[src/rtl/alu_result_stage.sv]
`default_nettype none
// ============================================================================
// Module   : alu_result_stage
// Purpose  : EX/MEM pipeline boundary for the ALU result. Registers the adder
//            result, destination register and qualified write enable; derives
//            N/Z/C/V from the adder's MSB carries and holds the architectural
//            condition-flag register; supplies a combinational zero detect for
//            CBZ/CBNZ resolution in EX.
// Ports    : clk, reset (sync, active-high)
//            ex_valid, ex_result[WIDTH], ex_cout_msb, ex_cin_msb,
//            ex_set_flags, ex_reg_write, ex_rd[5], stall, flush   (inputs)
//            mem_valid, mem_result[WIDTH], mem_rd[5], mem_reg_write,
//            flag_n, flag_z, flag_c, flag_v, ex_zero              (outputs)
//            perf_issued[32], perf_flag_updates[32]  (only with macro)
// Config   : `ALU_STAGE_PERF_EN adds two saturating 32-bit event counters.
// Revision : 1.0 - initial release
// ============================================================================
module alu_result_stage #(
    parameter int WIDTH = 64
) (
    input  logic             clk,
    input  logic             reset,
    input  logic             ex_valid,
    input  logic [WIDTH-1:0] ex_result,
    input  logic             ex_cout_msb,
    input  logic             ex_cin_msb,
    input  logic             ex_set_flags,
    input  logic             ex_reg_write,
    input  logic [4:0]       ex_rd,
    input  logic             stall,
    input  logic             flush,
    output logic             mem_valid,
    output logic [WIDTH-1:0] mem_result,
    output logic [4:0]       mem_rd,
    output logic             mem_reg_write,
    output logic             flag_n,
    output logic             flag_z,
    output logic             flag_c,
    output logic             flag_v,
    output logic             ex_zero
`ifdef ALU_STAGE_PERF_EN
    ,
    output logic [31:0]      perf_issued,
    output logic [31:0]      perf_flag_updates
`endif
);

    localparam logic [4:0] C_XZR = 5'd31;

    // ------------------------------------------------------------------
    // Combinational decode
    // ------------------------------------------------------------------
    logic w_normal;
    logic w_flag_load;
    logic w_zero;

    assign w_zero      = (ex_result == '0);
    assign w_normal    = !flush && !stall;
    assign w_flag_load = w_normal && ex_valid && ex_set_flags;
    assign ex_zero     = w_zero;

    // ------------------------------------------------------------------
    // Pipeline and flag state
    // ------------------------------------------------------------------
    logic             mem_valid_q,     mem_valid_d;
    logic [WIDTH-1:0] mem_result_q,    mem_result_d;
    logic [4:0]       mem_rd_q,        mem_rd_d;
    logic             mem_reg_write_q, mem_reg_write_d;
    logic [3:0]       flags_q,         flags_d;   // {N, Z, C, V}

    always_comb begin
        mem_valid_d     = mem_valid_q;
        mem_result_d    = mem_result_q;
        mem_rd_d        = mem_rd_q;
        mem_reg_write_d = mem_reg_write_q;
        flags_d         = flags_q;
        if (flush) begin
            // Bubble: architectural flags are intentionally left untouched.
            mem_valid_d     = 1'b0;
            mem_result_d    = '0;
            mem_rd_d        = '0;
            mem_reg_write_d = 1'b0;
        end else if (!stall) begin
            mem_valid_d     = ex_valid;
            mem_result_d    = ex_result;
            mem_rd_d        = ex_rd;
            // Writes to XZR are dropped here so MEM/WB never see them.
            mem_reg_write_d = ex_valid && ex_reg_write && (ex_rd != C_XZR);
        end
        if (w_flag_load) begin
            // The adder already produced borrow-as-carry for subtracts, so
            // C is taken straight from the MSB carry-out.
            flags_d = {ex_result[WIDTH-1], w_zero, ex_cout_msb,
                       ex_cin_msb ^ ex_cout_msb};
        end
    end

    always_ff @(posedge clk) begin
        if (reset) begin
            mem_valid_q     <= 1'b0;
            mem_result_q    <= '0;
            mem_rd_q        <= '0;
            mem_reg_write_q <= 1'b0;
            flags_q         <= '0;
        end else begin
            mem_valid_q     <= mem_valid_d;
            mem_result_q    <= mem_result_d;
            mem_rd_q        <= mem_rd_d;
            mem_reg_write_q <= mem_reg_write_d;
            flags_q         <= flags_d;
        end
    end

    assign mem_valid     = mem_valid_q;
    assign mem_result    = mem_result_q;
    assign mem_rd        = mem_rd_q;
    assign mem_reg_write = mem_reg_write_q;
    assign flag_n        = flags_q[3];
    assign flag_z        = flags_q[2];
    assign flag_c        = flags_q[1];
    assign flag_v        = flags_q[0];

`ifdef ALU_STAGE_PERF_EN
    // ------------------------------------------------------------------
    // Saturating event counters
    // ------------------------------------------------------------------
    localparam logic [31:0] C_CNT_MAX = 32'hFFFF_FFFF;

    logic [31:0] perf_issued_q, perf_issued_d;
    logic [31:0] perf_flag_updates_q, perf_flag_updates_d;

    always_comb begin
        perf_issued_d       = perf_issued_q;
        perf_flag_updates_d = perf_flag_updates_q;
        if (w_normal && ex_valid && (perf_issued_q != C_CNT_MAX)) begin
            perf_issued_d = perf_issued_q + 32'd1;
        end
        if (w_flag_load && (perf_flag_updates_q != C_CNT_MAX)) begin
            perf_flag_updates_d = perf_flag_updates_q + 32'd1;
        end
    end

    always_ff @(posedge clk) begin
        if (reset) begin
            perf_issued_q       <= '0;
            perf_flag_updates_q <= '0;
        end else begin
            perf_issued_q       <= perf_issued_d;
            perf_flag_updates_q <= perf_flag_updates_d;
        end
    end

    assign perf_issued       = perf_issued_q;
    assign perf_flag_updates = perf_flag_updates_q;
`endif

endmodule

`default_nettype wire

[config.mk]
export PLATFORM = asap7
export DESIGN_NAME = alu_result_stage
export DESIGN_NICKNAME = d
export VERILOG_FILES = /design/src/rtl/alu_result_stage.sv
export SDC_FILE = /design/constraint.sdc
export NUM_CORES = 1
export LEC_CHECK = 0
export BUFFER_PORTS_ARGS = -buffer_cell BUFx2_ASAP7_75t_R
export CAP_MARGIN = 10
export CORE_ASPECT_RATIO = 0.5
export CORE_MARGIN = 2.5
export CORE_UTILIZATION = 45
export CORNER = TC
export CTS_BUF_LIST = BUFx4_ASAP7_75t_R
export CTS_CLUSTER_DIAMETER = 20
export DETAILED_ROUTE_END_ITERATION = 8
export PLACE_DENSITY = 0.79
export SLEW_MARGIN = 5
export SYNTH_ARGS = -nofsm -noshare
export SYNTH_HDL_FRONTEND = slang
export SYNTH_SLANG_ARGS = --single-unit
export TNS_END_PERCENT = 5
[constraint.sdc]
# times in ps, capacitances in fF
create_clock -name clk -period 190 [get_ports clk]
set_input_delay 28.5 -clock clk [delete_from_list [all_inputs] [get_ports clk]]
set_output_delay 28.5 -clock clk [all_outputs]
set_load 5 [all_outputs]
After elaboration in Yosys (flattened, before gate mapping)
Index checks and enable logic that the tools add are counted.
Cells by class
  equality and inequality tests: 1
  bitwise operators: 1
  reduce and logical (&&, ||, !) cells: 9
Operators by type and width (number)
  $logic_not A64 Y1: 1
  $logic_and A1 B1 Y1: 5
  $ne A5 B5 Y1 const B: 1
  $logic_not A1 Y1: 2
  $reduce_or A2 Y1: 1
  $xor A1 B1 Y1: 1
Word-level totals
  register bits: 75
  input bits: 78
  word-level logic and storage cells: 16

Depth between registers and ports, before layout
Gate-level depths: netlist of run 1.
  depth in word-level cells: 4
  mapped depth: 5
  gate-level depth less buffers: 5

Worst setup path before layout of run 1
Ideal clock, no wire load.
  path kind: input to register
  start: input ex_result[48]
  end: register flags_q[2]
  library setup time: 20.1 ps
  arrival: 207.6 ps
  data required time: 169.9 ps
  setup slack: -37.8 ps
  stages: 5
  buffers on the path: 0
  cell sequence: OR4x1 > OR5x1 > OR4x1 > NOR2x2 > OA211x2
On the way
  word-level cells in the longest chain between the ends: 1
Ends and longest elaborated chain
  start: declaration: line 24  | input logic [WIDTH-1:0] ex_result,
  $logic_not A64 Y1: line 57  | assign w_zero = (ex_result == '0);
  via ex_zero: line 40  | output logic ex_zero
  end signal: assignment: line 110  | flags_q <= flags_d;
  end: declaration: line 69  | logic [3:0] flags_q, flags_d;
The timed path passes the listed nets, and every way through them passes these cells.
A chain may end at the register's enable or synchronous reset.

Worst setup path in the final report of run 1
  start: input ex_result[54]
  end: output ex_zero
On the way
  word-level cells in the longest chain between the ends: 1
Ends and longest elaborated chain (line)
  $logic_not A64 Y1: 57
  end: declaration: 40
Every way passes these cells.

==> flow_metrics.tcl, run 1 <==
set metrics [dict create \
    drive_above_1_share 0.6473 \
    max_cap_viol_count 0 \
    drt_pre_antenna_iters 4 \
    unrepaired_setup_endpoints_after_global_routing "yes" \
    synthSimpleGateAreaFrac 0.2032 \
    floorplan.initialDensity 0.4736 \
    synth_ff_type "DFFHQNx1_ASAP7_75t_R" \
    worstMarginPinSlew_ps 66.11 \
    min_path_type "input pin to flop" \
    synth-seq-area-share 0.4854 \
    arrival_ps 207 \
    yosys.area.top_type "DFFHQNx1_ASAP7_75t_R" \
    final_max_slew_viol_count 0 \
    failing_checks "setup timing" \
    cts_num_sinks 75 \
    post_dp_cell_area_sq_um 57.55 \
    hold_viol 0 \
    post-synth-top-count-cell "INVx1_ASAP7_75t_R" \
    io_pins 154 \
    flow.area_growth_from_synthesis_pct 34.34 \
    final_setup_fails 1 \
    gp_congestion 0.5714 \
    tritoncts "done" \
    fp.coreArea_sq_um 95.13 \
    final_nets 590 \
    clk_transition_reported_paths_ps 22 \
    port_buffers 153 \
    vdd_drop_max_mv 4.614 \
    final_core_util 0.6362 \
    cellLeakagePower_nw 60.57 \
    vias 3791 \
    final_cell_area_sq_um 60.52 \
    drt_drc_violations_left 0 \
    overflow 0 \
    synth_warnings 1 \
    cp_data_required_time_ps 162 \
    grt_max_degree 46 \
    synthAdderAreaFrac 0 \
    pre_cts_slack_ps -57.23 \
    diodes 0 \
    detail_route.wl_per_cell_um 2.322 \
    dpl.cell_count 548 \
    drtIter0Drc 88 \
    commonest_cells_post_synth "INVx1_ASAP7_75t_R, DFFHQNx1_ASAP7_75t_R, OA211x2_ASAP7_75t_R" \
    tns_ps -45.18 \
    placement_rows 25 \
    worst_setup_path_start_kind "input pin" \
    dieArea_sq_um 231.2 \
    number_of_storage_elements_in_the_synthesis_netlist 75 \
    cts_made_buffers 9 \
    power_per_cell_area_nw_per_um2 15740 \
    synth_compound_area_frac 0.1929 \
    first_global_vias 3699 \
    antenna_left 0 \
    via_per_inst 6.698 \
    clock_skew_ps 0 \
    finalWorstPathRequiredPeriod_ps 235.2 \
    maxClockFrequency_ghz 4.252 \
    place.detailed.hpwl_um 1051 \
    relative_slew_margins 0.7934 \
    syn-mean-instance-area_sq_um 0.1276 \
    ys_types 15 \
    synth.top_cell.area_share 0.4854 \
    grt_first_pass_wirelength_um 1955 \
    worstSkewPairLatency_ps 62 \
    crit_path_end_kind "primary output" \
    netlist_top_cells_area "DFFHQNx1_ASAP7_75t_R, OA211x2_ASAP7_75t_R, OR2x2_ASAP7_75t_R, INVx1_ASAP7_75t_R, BUFx2_ASAP7_75t_R" \
    routed_wl_um 1314 \
    fp.dieW_um 19.15 \
    path_max_fanout 2 \
    syn_nets 431 \
    grt_use_total 0.06777 \
    worstSetupPathType "input pin to primary output" \
    syn_area_sq_um 45.05 \
    synth_xor_xnor_area_share 0.003560 \
    outcome "complete, but fails checks" \
    htree_depth 3 \
    stdcell_count 566 \
    async_reset_ff_frac 0 \
    cts-root-to-sink-buffers 2 \
    synthCells 353 \
    floorplan.die.height_um 12.08 \
    final_min_period_over_clock_period 1.238 \
    synth_comb_area_leader "simple AND/OR/NAND/NOR gates" \
    final.setup.worst_slack_ps -45.18 \
    clock-root-buffer "BUFx4_ASAP7_75t_R" \
    reg2reg_slack_ps 62 \
]
through the flow:
stage | hold slack, ps | power, mW
after CTS | 1.806 | 0.9499
after floorplan | 47.90 | 0.6255
after detailed placement | 66.91 | 0.6936
final | 13.73 | 0.9526
after global routing | 11.32 | 0.9821
after global placement | 67.29 | 0.6930
critical path, stage by stage:
cell	delay (ps)
BUFx3_ASAP7_75t_R	15
OR4x1_ASAP7_75t_R	35
OR5x1_ASAP7_75t_R	44
OR4x1_ASAP7_75t_R	47
NOR2x2_ASAP7_75t_R	14
BUFx6f_ASAP7_75t_R	21
logic make-up after synthesis:
| kind of cell | Yosys count |
|---|---|
| compound gates | 75 |
| flops | 75 |
| buf+inv | 103 |
| xor+xnor | 1 |
| simple gates | 99 |
area by class of cell:
type,count,area (sq um)
fill,534,34.61
clock buffer,12,1.225
clock inverter,3,0.1895
tap,50,1.458
sequential,75,21.87
multi-input combinational,175,18.01
inverter,80,3.514
timing repair buffer,171,14.26
final timing paths:
kind,from,endpoint,cells past startpoint
hold reg to reg,mem_result[57]$_SDFFE_PP0N_,mem_result[57]$_SDFFE_PP0N_,2
setup reg to reg,mem_result[51]$_SDFFE_PP0N_,mem_result[51]$_SDFFE_PP0N_,4
hold / removal,reset,flags_q[2]$_SDFFE_PP0P_,3
setup / recovery,ex_result[54],ex_zero,6
cell usage in the layout (no fill, tap or decap):
master and instances:
BUFx2_ASAP7_75t_R 76, XOR2x2_ASAP7_75t_R 1, BUFx4_ASAP7_75t_R 12, NOR2x2_ASAP7_75t_R 1
INVx3_ASAP7_75t_R 1, BUFx6f_ASAP7_75t_R 7, BUFx3_ASAP7_75t_R 88, AO21x1_ASAP7_75t_R 2
NAND2x1_ASAP7_75t_R 4, AND2x2_ASAP7_75t_R 3, INVx2_ASAP7_75t_R 3, INVx1_ASAP7_75t_R 79
OR2x2_ASAP7_75t_R 69, NOR2x1_ASAP7_75t_R 1, DFFHQNx1_ASAP7_75t_R 75, OR4x1_ASAP7_75t_R 11
OR5x1_ASAP7_75t_R 8, AND5x1_ASAP7_75t_R 1, OA211x2_ASAP7_75t_R 73, AND4x1_ASAP7_75t_R 1
flip-flops by register name (all words and copies together), names as in the netlist:
name           flops
flags_q            4
mem_rd             5
mem_reg_write      1
mem_result        64
mem_valid          1
timing repair:
| action | in CTS | in global routing |
|---|---|---|
| gates resized for setup | 15 | 70 |
| hold endpoints to repair | 1 | 1 |
| pin swaps | 4 | 2 |
| endpoints found under the setup margin | 6 | 76 |
| setup buffers | 1 | 0 |
| hold buffers | 1 | 1 |
power by group:
part           total, mW  internal [mW]  leakage, nW  switching, mW
Clock              0.269          0.117         1.61          0.152
Combinational      0.191         0.0957         42.2         0.0954
Sequential         0.492          0.487         16.7        0.00564
Total              0.953          0.700         60.6          0.253
per-layer routing:
layer | wire [um] | track usage | vias to the layer above
M1 | - | - | 1475
M2 | 412 | 0.1144 | 1918
M3 | 556 | 0.1213 | 258
M4 | 149 | 0.04218 | 128
M5 | 195 | 0.05997 | 6
M6 | 0 | 0 | 6
M7 | 0 | 0 | -
(Power assumes the default switching activity.)
==> run 2: changes to the inputs <==
- REMOVE_ABC_BUFFERS: unset -> 1
==> run 2 against run 1 <==
  * The run still ends with setup timing unresolved
  * Clock skew stayed put
  * First-iteration DRC count increased by 49%
  * Fmax down 0.89%
  * Critical endpoint unchanged
==> flow_metrics.tcl, run 2 (synthesized netlist as in run 1, its figures left out) <==
set metrics [dict create \
    outcome "complete, but fails checks" \
    failing_checks "setup timing" \
    overflow 0 \
    fp.coreArea_sq_um 95.13 \
    critical_path.reg2reg.endpoint "mem_result[51]$_SDFFE_PP0N_" \
    drtIter0Drc 131 \
    m3RoutedLength_um 578 \
    worstMarginPinSlew_ps 85.15 \
    hold_viol 0 \
    flow.area_growth_from_synthesis_pct 35.08 \
    first_global_vias 3552 \
    internal-power_uw 680.9 \
    drt_drc_violations_left 0 \
    worst_setup_path_start_kind "input pin" \
    pre_cts_slack_ps -64.68 \
    grt_max_degree 72 \
    detail_route.wl_per_cell_um 2.330 \
    dieArea_sq_um 231.2 \
    layout.cells.most_common "BUFx3_ASAP7_75t_R" \
    cts-root-to-sink-buffers 2 \
    pwr-share-seq 0.520 \
    place.detailed.hpwl_um 1028 \
    min_path_type "input pin to flop" \
    tns_ps -47.29 \
    clock_skew_ps 0 \
    floorplan.initialDensity 0.4736 \
    final_nets 589 \
    worst_setup_path_endpoint "ex_zero" \
    final_setup_fails 1 \
    io_pins 154 \
    worstSkewPairLatency_ps 62 \
    final_max_slew_viol_count 0 \
    cp-startpoint "ex_result[52]" \
    final.setup.worst_slack_ps -47.29 \
    path_max_fanout 2 \
    grt_use_total 0.06677 \
    unrepaired_setup_endpoints_after_global_routing "yes" \
    most-common-layout-cells "BUFx3_ASAP7_75t_R, INVx1_ASAP7_75t_R, DFFHQNx1_ASAP7_75t_R" \
    detailroute.wirelength.m4_um 123 \
    gp_congestion 0.5601 \
    port_buffers 153 \
    drive_above_1_share 0.6473 \
    clock-root-buffer "BUFx4_ASAP7_75t_R" \
    reg2reg_slack_ps 62 \
    worst_r2r_path_cells 4 \
    routedLengthm2_um 412 \
    switching_share 0.2800 \
    power_per_cell_area_nw_per_um2 15540 \
    comb_power_share 0.205 \
    final_cell_area_sq_um 60.86 \
    fp.dieW_um 19.15 \
    antenna_left 0 \
    worstSetupPathType "input pin to primary output" \
    placement_rows 25 \
    cp_data_required_time_ps 162 \
    largest_register_ffs 64 \
    post_dp_cell_area_sq_um 57.43 \
    relative_slew_margins 0.7339 \
    routed_wl_um 1319 \
    arrival_ps 209 \
    floorplan.die.height_um 12.08 \
    maxClockFrequency_ghz 4.214 \
    worstReg2RegStart "mem_result[51]$_SDFFE_PP0N_" \
    htree_depth 3 \
    vias 3715 \
    clkPwrFrac 0.275 \
    finalWorstPathRequiredPeriod_ps 237.3 \
    vdd_drop_max_mv 4.304 \
    clk_transition_reported_paths_ps 25 \
    final_min_period_over_clock_period 1.249 \
    tritoncts "done" \
    drt_pre_antenna_iters 4 \
    cellLeakagePower_nw 61.27 \
    crit_path_end_kind "primary output" \
    via_per_inst 6.564 \
    cts_made_buffers 9 \
    diodes 0 \
    max_cap_viol_count 0 \
    cts_num_sinks 75 \
    grt_first_pass_wirelength_um 1917 \
    netSwitchingPower_uw 264.9 \
]
run 2: repair_timing:
| action | 4_1_cts | 5_1_grt |
|---|---|---|
| endpoints found under the hold margin | 2 | 0 |
| gates resized for setup | 27 | 69 |
| pin swaps | 14 | 4 |
| hold buffers | 2 | 0 |
| setup endpoints to repair | 14 | 75 |
| setup buffers | 1 | 1 |
run 2: cell type report:
class / count / area, sq um
fillers: 524 / 34.28
flip-flops and latches: 75 / 21.87
multi-input cells: 175 / 18.01
repair buffers: 170 / 14.65
inverters: 80 / 3.514
well taps: 50 / 1.458
clock buffers: 9 / 0.9185
clock inverters: 7 / 0.4374
run 2: worst min path at each step:
stage                       startpoint                          to  slack (ps)  cells after the start
after floorplan            ex_cout_msb     flags_q[1]$_SDFFE_PP0P_          48                      1
after global placement     ex_cout_msb     flags_q[1]$_SDFFE_PP0P_          67                      2
after detailed placement   ex_cout_msb     flags_q[1]$_SDFFE_PP0P_          67                      2
after CTS                 ex_reg_write  mem_reg_write$_SDFFE_PP0N_          11                      4
after global routing      ex_reg_write  mem_reg_write$_SDFFE_PP0N_          10                      4
final                     ex_reg_write  mem_reg_write$_SDFFE_PP0N_          12                      4
run 2: worst max-delay path: stages:
cell and delay (ps):
BUFx12f_ASAP7_75t_R 13, OR4x1_ASAP7_75t_R 36, OR5x1_ASAP7_75t_R 43, OR4x1_ASAP7_75t_R 49, NOR2x2_ASAP7_75t_R 15, BUFx6f_ASAP7_75t_R 21
run 2: metal layers:
layer  track usage  up-vias  share of wire
M7               0        -              0
M6               0        0              0
M5         0.06551        2           0.15
M4         0.03512      137          0.093
M3          0.1203      248           0.44
M2          0.1121     1854           0.31
M1               -     1474              -
run 2: per-stage QoR:
step | utilization | power [mW] | std cells | hold WS [ps]
floorplan | - | 0.6150 | 330 | 47.90
global placement | 0.6037 | 0.6919 | 546 | 66.50
detailed placement | 0.6037 | 0.6930 | 546 | 67.05
CTS | 0.6265 | 0.9417 | 565 | 10.54
global route | 0.6397 | 0.9722 | 566 | 10.18
finish | 0.6397 | 0.9458 | 566 | 12.46
run 2: power groups by stage:
| stage | logic, mW | registers, mW | clock network, mW |
|---|---|---|---|
| 2_1_floorplan | 0.104 | 0.511 | 0 |
| 3_3_place_gp | 0.181 | 0.511 | 0 |
| 3_5_place_dp | 0.182 | 0.511 | 0 |
| 4_1_cts | 0.186 | 0.492 | 0.263 |
| 5_1_grt | 0.202 | 0.493 | 0.277 |
| 6_report | 0.194 | 0.492 | 0.260 |
==> run 3: changes to the inputs <==
--- a/config.mk
+++ b/config.mk
@@ -8,3 +8,2 @@
 export BUFFER_PORTS_ARGS = -buffer_cell BUFx2_ASAP7_75t_R
-export CAP_MARGIN = 10
 export CORE_ASPECT_RATIO = 0.5
@@ -16,2 +15,3 @@
 export DETAILED_ROUTE_END_ITERATION = 8
+export HOLD_SLACK_MARGIN = 15.0
 export PLACE_DENSITY = 0.79
--- a/constraint.sdc
+++ b/constraint.sdc
@@ -4,2 +4,2 @@
 set_output_delay 28.5 -clock clk [all_outputs]
-set_load 5 [all_outputs]
+set_load 10 [all_outputs]
==> run 3 against run 2 <==
  * The run still ends with setup timing unresolved
  * Sequential cell count unchanged
  * Worst setup slack got worse by 3.9 ps
  * Core utilization increased by 6.5 points
  * Sequential power about the same
  * Critical endpoint unchanged
  * Largest cell class unchanged
  * Largest power group unchanged
==> flow_metrics.tcl, run 3 (synthesized netlist as in run 1, its figures left out) <==
set metrics [dict create \
    place.detailed.hpwl_um 1030 \
    final.setup.worst_slack_ps -51.21 \
    flow.area_growth_from_synthesis_pct 48.74 \
    stdcell_count 582 \
    worstSkewPairLatency_ps 62 \
    cts_num_sinks 75 \
    path_max_fanout 2 \
    io_pins 154 \
    n_fill_cell 463 \
    final_core_util 0.7044 \
    first_global_vias 3751 \
    arrival_ps 213 \
    hold_path_startpoint "ex_rd[1]" \
    whs_endpoint "mem_rd[1]$_SDFFE_PP0N_" \
    pre_cts_slack_ps -74.28 \
    floorplan.initialDensity 0.4736 \
    crit_path_end_kind "primary output" \
    diodes 0 \
    holdPathStages 3 \
    grt_use_total 0.06951 \
    max_cap_viol_count 0 \
    dieArea_sq_um 231.2 \
    gp_congestion 0.5606 \
    final_min_period_over_clock_period 1.270 \
    grt_first_pass_wirelength_um 2013 \
    antenna_left 0 \
    most-common-layout-cells "BUFx2_ASAP7_75t_R, BUFx6f_ASAP7_75t_R, DFFHQNx1_ASAP7_75t_R" \
    clk_transition_reported_paths_ps 24 \
    placement_rows 25 \
    cp_data_required_time_ps 162 \
    relative_slew_margins 0.6337 \
    vias 3778 \
    critical_path.reg2reg.endpoint "flags_q[1]$_SDFFE_PP0P_" \
    finalWorstPathRequiredPeriod_ps 241.2 \
    final_setup_fails 2 \
    fp.coreArea_sq_um 95.13 \
    drive_above_1_share 0.7519 \
    overflow 0 \
    hold_viol 0 \
    power_per_cell_area_nw_per_um2 15220 \
    drtIter0Drc 104 \
    design_power_total_mw 1.020 \
    maxClockFrequency_ghz 4.146 \
    routed_wl_um 1366 \
    vdd_drop_max_mv 4.084 \
    worst_r2r_path_cells 4 \
    clock_skew_ps 0 \
    grt_max_degree 72 \
    dpl.cell_count 549 \
    outcome "complete, but fails checks" \
    fp.dieW_um 19.15 \
    worstMarginPinSlew_ps 117.2 \
    clock-root-buffer "BUFx4_ASAP7_75t_R" \
    via_per_inst 6.491 \
    cts_made_buffers 9 \
    layout.cells.most_common "BUFx2_ASAP7_75t_R" \
    hold_slack_ps 18.61 \
    unrepaired_setup_endpoints_after_global_routing "yes" \
    worstSetupPathType "input pin to primary output" \
    htree_depth 3 \
    drt_pre_antenna_iters 4 \
    min_path_type "input pin to flop" \
    drt_drc_violations_left 0 \
    port_buffers 153 \
    detail_route.wl_per_cell_um 2.347 \
    tritoncts "done" \
    floorplan.die.height_um 12.08 \
    final_max_slew_viol_count 0 \
    worst_setup_path_start_kind "input pin" \
    cts-root-to-sink-buffers 2 \
    layout.area.seq_sq_um 21.87 \
    final_nets 605 \
    reg2reg_slack_ps 45 \
    multiInputGateArea_sq_um 18.01 \
    largest_register_ffs 64 \
    worstReg2RegStart "flags_q[1]$_SDFFE_PP0P_" \
    failing_checks "setup timing" \
    cellLeakagePower_nw 77.08 \
]
[run 3: changes by cell type in the layout (fill, tap and decap cells not counted), sizes merged]
cell,before,now
BUF,179,196
INV,87,86
[run 3: layout make-up]
type                    instances  area share
inverters                      80     0.06332
clock buffers                  10     0.01523
clock inverters                 6    0.005657
multi-input cells             175      0.2687
repair buffers                186      0.2990
flip-flops and latches         75      0.3264
well taps                      50     0.02176
[run 3: critical path, stage by stage]
cell                delay (ps)
BUFx2_ASAP7_75t_R           16
OR4x1_ASAP7_75t_R           37
OR5x1_ASAP7_75t_R           39
OR4x1_ASAP7_75t_R           49
NOR2x2_ASAP7_75t_R          16
BUFx6f_ASAP7_75t_R          23
[run 3: per-stage QoR]
| step | TNS, ps | area, sq um |
|---|---|---|
| final | -56.73 | 67.01 |
| after CTS | -62.80 | 64.57 |
| after global placement | -140.9 | 57.58 |
| after global routing | -241.3 | 67.01 |
| after detailed placement | -141.9 | 57.58 |
| after floorplan | -4601 | 43.38 |
[run 3: worst max path at each step]
stage	start	endpoint	slack (ps)
2_1_floorplan	stall	mem_reg_write$_SDFFE_PP0N_	-100
3_3_place_gp	ex_result[33]	ex_zero	-74
3_5_place_dp	ex_result[33]	ex_zero	-74
4_1_cts	ex_result[21]	ex_zero	-50
5_1_grt	ex_result[47]	ex_zero	-55
6_report	ex_result[47]	ex_zero	-51
[run 3: timing repair]
action	4_1_cts	5_1_grt
pin swaps	15	0
resized for setup	199	95
setup buffers	3	2
hold buffers	9	3
gates cloned	0	0
setup endpoints to repair	76	77
endpoints found under the hold margin	6	3
[run 3: layer usage]
layer	GRT usage	wire, um	share of wire
M7	0	0	0
M6	0	0	0
M5	0.06360	195	0.14
M4	0.03646	129	0.094
M3	0.1314	624	0.46
M2	0.1136	416	0.30
[run 3: power breakdown]
| part | internal [mW] | switching, mW | total (mW) |
|---|---|---|---|
| clock | 0.103 | 0.161 | 0.264 |
| sequential | 0.486 | 0.00856 | 0.495 |
| combinational | 0.121 | 0.139 | 0.260 |
| total | 0.711 | 0.309 | 1.02 |
